===== src/rtl/branch_ctrl.sv =====
// rtl/branch_ctrl.sv - multicycle branch/jump sequencer with taken/not-taken counters
module branch_ctrl #(
    parameter int XLEN  = 32,
    parameter int CNT_W = 32
) (
    input  logic             clk_i,
    input  logic             rst_i,
    input  logic             req_valid_i,
    output logic             req_ready_o,
    input  logic [1:0]       req_kind_i,
    input  logic [2:0]       req_funct3_i,
    input  logic [XLEN-1:0]  req_pc_i,
    input  logic [XLEN-1:0]  req_rs1_i,
    input  logic [XLEN-1:0]  req_rs2_i,
    input  logic [XLEN-1:0]  req_imm_i,
    input  logic             abort_i,
    output logic [XLEN-1:0]  bu_a_o,
    output logic [XLEN-1:0]  bu_b_o,
    output logic [2:0]       bu_funct3_o,
    output logic             bu_en_o,
    input  logic             bu_branch_i,
    output logic             pc_we_o,
    output logic [XLEN-1:0]  pc_next_o,
    output logic             rd_we_o,
    output logic [XLEN-1:0]  rd_data_o,
    output logic             misalign_o,
    output logic             done_o,
    output logic [CNT_W-1:0] taken_cnt_o,
    output logic [CNT_W-1:0] ntaken_cnt_o
);

    typedef enum logic [1:0] {S_IDLE, S_EVAL, S_TARGET, S_COMMIT} state_t;

    localparam logic [1:0] K_BRANCH = 2'd0;
    localparam logic [1:0] K_JAL    = 2'd1;
    localparam logic [1:0] K_JALR   = 2'd2;
    localparam logic [1:0] K_RSVD   = 2'd3;

    state_t            state_q, state_d;
    logic [1:0]        kind_q;
    logic [2:0]        funct3_q;
    logic [XLEN-1:0]   pc_q, rs1_q, rs2_q, imm_q;
    logic [XLEN-1:0]   next_q, link_q, tgt;
    logic              taken_q, mis_q;
    logic [CNT_W-1:0]  taken_cnt_q, ntaken_cnt_q;
    logic              accept;

    assign accept = (state_q == S_IDLE) && req_valid_i && !abort_i;

    // JALR clears bit 0 of the sum; branches and JAL are PC-relative
    assign tgt = (kind_q == K_JALR) ? ((rs1_q + imm_q) & {{(XLEN-1){1'b1}}, 1'b0})
                                    : (pc_q + imm_q);

    always_ff @(posedge clk_i) begin
        if (rst_i) state_q <= S_IDLE;
        else       state_q <= state_d;
    end

    always_comb begin
        state_d     = state_q;
        req_ready_o = 1'b0;
        bu_en_o     = 1'b0;
        done_o      = 1'b0;
        pc_we_o     = 1'b0;
        rd_we_o     = 1'b0;
        misalign_o  = 1'b0;
        case (state_q)
            S_IDLE: begin
                req_ready_o = !abort_i;
                if (req_valid_i && !abort_i) state_d = S_EVAL;
            end
            S_EVAL: begin
                bu_en_o = (kind_q == K_BRANCH);
                state_d = abort_i ? S_IDLE : S_TARGET;
            end
            S_TARGET: state_d = abort_i ? S_IDLE : S_COMMIT;
            S_COMMIT: begin
                done_o     = 1'b1;
                misalign_o = mis_q;
                pc_we_o    = !mis_q && (kind_q != K_RSVD);
                rd_we_o    = !mis_q && ((kind_q == K_JAL) || (kind_q == K_JALR));
                state_d    = S_IDLE;
            end
            default: state_d = S_IDLE;
        endcase
    end

    always_ff @(posedge clk_i) begin
        if (rst_i) begin
            kind_q       <= K_BRANCH;
            funct3_q     <= 3'd0;
            pc_q         <= '0;
            rs1_q        <= '0;
            rs2_q        <= '0;
            imm_q        <= '0;
            taken_q      <= 1'b0;
            mis_q        <= 1'b0;
            next_q       <= '0;
            link_q       <= '0;
            taken_cnt_q  <= '0;
            ntaken_cnt_q <= '0;
        end else begin
            case (state_q)
                S_IDLE: if (accept) begin
                    kind_q   <= req_kind_i;
                    funct3_q <= req_funct3_i;
                    pc_q     <= req_pc_i;
                    rs1_q    <= req_rs1_i;
                    rs2_q    <= req_rs2_i;
                    imm_q    <= req_imm_i;
                end
                S_EVAL: taken_q <= (kind_q == K_BRANCH) ? bu_branch_i : (kind_q != K_RSVD);
                S_TARGET: begin
                    next_q <= taken_q ? tgt : (pc_q + XLEN'(4));
                    link_q <= pc_q + XLEN'(4);
                    mis_q  <= taken_q && (tgt[1:0] != 2'b00);
                end
                S_COMMIT: if (!mis_q) begin
                    if (taken_q && (kind_q != K_RSVD)) taken_cnt_q <= taken_cnt_q + CNT_W'(1);
                    if ((kind_q == K_BRANCH) && !taken_q) ntaken_cnt_q <= ntaken_cnt_q + CNT_W'(1);
                end
                default: ;
            endcase
        end
    end

    assign bu_a_o       = rs1_q;
    assign bu_b_o       = rs2_q;
    assign bu_funct3_o  = funct3_q;
    assign pc_next_o    = next_q;
    assign rd_data_o    = link_q;
    assign taken_cnt_o  = taken_cnt_q;
    assign ntaken_cnt_o = ntaken_cnt_q;

endmodule

===== config.mk =====
export PLATFORM = asap7
export DESIGN_NAME = branch_ctrl
export DESIGN_NICKNAME = d
export VERILOG_FILES = /design/src/rtl/branch_ctrl.sv
export SDC_FILE = /design/constraint.sdc
export NUM_CORES = 1
export LEC_CHECK = 0
export ABC_AREA = 1
export BUFFER_PORTS_ARGS = -buffer_cell BUFx3_ASAP7_75t_R
export CAP_MARGIN = 25
export CORE_UTILIZATION = 50
export CORNER = WC
export DETAILED_ROUTE_END_ITERATION = 10
export GPL_TIMING_DRIVEN = 0
export PLACE_DENSITY = 0.73
export REMOVE_ABC_BUFFERS = 1
export SLEW_MARGIN = 40
export SYNTH_ARGS = -nofsm -noshare
export SYNTH_HDL_FRONTEND = slang
export SYNTH_SLANG_ARGS = --single-unit

===== constraint.sdc =====
# times in ps, capacitances in fF
create_clock -name clk_i -period 1416 [get_ports clk_i]
set_input_delay 283.2 -clock clk_i [delete_from_list [all_inputs] [get_ports clk_i]]
set_output_delay 283.2 -clock clk_i [all_outputs]
set_load 3 [all_outputs]

==> results.md <==
- CTS max path bufs: 3
- Final Skew: ~16 ps
- Clk Latency, worst-skew pair: about 130 ps
- Setup TNS: 0 ps
- Starting density of the core: 0.508
- Vias per inst: 7.02
- Synth Register Bits: between 200 and 300
- DRT iter0 DRCs: between 300 and 400
- Core area: between 500 and 600 um2
- Row cnt: between 80 and 90
- Total power: roughly 0.00044 W
- Nets: a little under 3000
- Pwr/cell area: between 1000 and 1500 nW/um2
- CTS-repair resized insts: 0
- CP Capture Type: primary output
- Global Route Usage Sum: 0.116
- Number of global-route vias before repair: approximately 20000
- Drt drc: 0
- Slew Viols, Final: 0
- CTS buffer count: 18
- Die Footprint: roughly 680 um2
- # H-tree levels: 1
- Largest net degree at the start of global routing: 38
- Cts hold-fix bufs: 0
- Clk sinks: ~270
- Tmin final: 744 ps
- Register area: between 70 and 80 um2
- Routed WL: 6650 um
- First-pass GRT wire length: approximately 10000 um
- Required @ worst endpoint: about 1100 ps
- Synth unique cells: 40
- Fill cell count: between 3000 and 4000
- Final Hold Viols: 0
- Crit start category: flip-flop
- Io pins: 339
- Synth warnings: 1
- Area of the multi-input gates: 170 um2
- Clock-pin slew on the worst setup and hold paths: 23 ps
- P_leak: about 4600 nW
- Die Y-Extent: 26.1 um
- Hold Crit Class: reg -> reg
- Maximum vdd drop: between 0.6 and 0.7 mV
- Post-DP HPWL: approximately 5600 um
- Max-cap violations: 0
- TritonCTS clock tree: done
- RSZ-0062 raised after global routing: false
- Diode count: 0
- Postcts setup bufs: 0
- Clock root buffer: BUFx8
- Period utilisation layout: 0.525
- Count of final setup violators: 0
- Global route overflow: 0
- Post-Syn Area: roughly 290 um2
- Die X-Extent: between 20 and 30 um
- Port bufs: approximately 340
- DR WL/cell: 2.19 um
- Slew HR: 0.488
- Layout area overhead: 12.2%
- Syn_area_per_cell: roughly 0.11 um2
- Hold_ws: ~86 ps
- Routed Antenna Nets: 0
- Post-Syn Instances: approximately 2700
- Placed cells: about 3000
- Crit path kind: reg -> out
- Synth Flop Type: DFFHQNx1
- Post-route insts no fill: roughly 3000
- DR vias: around 21000
- Register area share after synthesis: 0.267
- Crit path arrival time: between 400 and 500 ps
- Worst Max-Slew Pin Slew: around 160 ps
- RePlAce Congestion: 0.639
- First-pass DRT Iterations: 4
- Max Clk Rate: 1.34 GHz
- Status: finished, final reports clean
- Async S/R FF share, synth: 0
- Worst-path fanout max: 28
- Share of cells above drive strength 1: 0.323
[cell families after synthesis]
kind of cell               after synthesis  share of synthesized area
buffers and inverters                  784                      0.144
adders and majority gates               27                     0.0128
AOI/OAI and AO/OA                      692                      0.265
xor gates and xnor gates               119                     0.0660
and+or+nand+nor                        769                      0.246
DFF                                    265                      0.267
[final timing paths]
kind | from | to | slack, ps | depth (start not counted)
worst min register to register | taken_cnt_o[15] | taken_cnt_o[15] | 86 | 1
worst max-delay path | state_q[1] | bu_en_o | 672 | 4
worst max register to register | state_q[0] | ntaken_cnt_o[13] | 784 | 10
worst min-delay path | taken_cnt_o[15] | taken_cnt_o[15] | 86 | 1
[placed cells by master (no fill, tap or decap), drive strengths merged, types with 5 or more instances in the layout]
cell type and instances:
INV 557, BUF 426, NAND2 308, DFFHQN 265, NOR2 231, AOI21 192
OAI21 168, OA211 127, AO21 117, AND2 102, XOR2 84, OA21 79
AND3 65, XNOR2 35, MAJ 25, NAND3 22, OR3 12, AND4 11
AND5 5, OR4 5, NOR3 5
[layer usage]
metal / vias up / global-route usage / wire length [um]
M4: 191 / 0.0392 / 794
M2: 11400 / 0.262 / 2460
M5: 0 / 0.0202 / 184
M3: 1118 / 0.240 / 3210
M7: - / 0 / 0
M6: 0 / 0 / 0
M1: 8573 / - / -
[sequential cells by signal (all words and copies together) (netlist names), 3 cells and up]
name          cells
bu_a_o           32
bu_b_o           32
imm_q            32
ntaken_cnt_o     32
pc_next_o        32
pc_q             32
rd_data_o        32
taken_cnt_o      32
bu_funct3_o       3
[cell usage after synthesis, drive strengths merged, types with 2 or more instances]
master | count | area, um2
NOR2 | 231 | 20.6
AND4 | 11 | 1.12
OR4 | 5 | 0.510
OR2 | 2 | 0.175
AND3 | 65 | 6.08
NAND2 | 308 | 27.4
AND2 | 102 | 8.92
OAI21 | 168 | 19.6
INV | 552 | 24.3
XNOR2 | 35 | 5.61
OR3 | 12 | 1.05
AOI22 | 4 | 0.583
AO21 | 117 | 10.2
AOI211 | 2 | 0.350
AOI21 | 192 | 22.4
OA211 | 127 | 14.8
DFFHQN | 265 | 77.3
XOR2 | 84 | 13.5
FA | 2 | 0.408
NOR3 | 5 | 0.933
AND5 | 5 | 0.583
MAJ | 25 | 3.28
BUF | 232 | 17.2
NAND3 | 22 | 3.66
OA21 | 79 | 8.06
[where the power goes]
group	leakage, nW	switching (W)	internal (W)
clock network	151	0.0000670	0.0000780
registers	697	0.00000835	0.000184
logic	3740	0.0000527	0.0000462
[per-stage QoR]
step	setup slack [ps]	utilization	area, um2
2_1_floorplan	-517	-	272
3_3_place_gp	-907	0.538	307
3_5_place_dp	695	0.557	317
4_1_cts	664	0.570	324
5_1_grt	651	0.570	324
6_report	672	0.570	324
[cell type report]
cell class	count	area share
clock buffers	25	0.0202
clock inverters	6	0.00247
inverters	552	0.0755
multi-input cells	1607	0.525
flip-flops and latches	265	0.238
well taps	176	0.0158
repair buffers	401	0.122
[worst max-delay path, stage by stage (launching register included)]
cell and delay (ps):
DFFHQNx1 105, INVx2 92, NOR2x1 55, AND2x2 45
BUFx3 32
No activity file was read; power rests on OpenSTA's default activity.
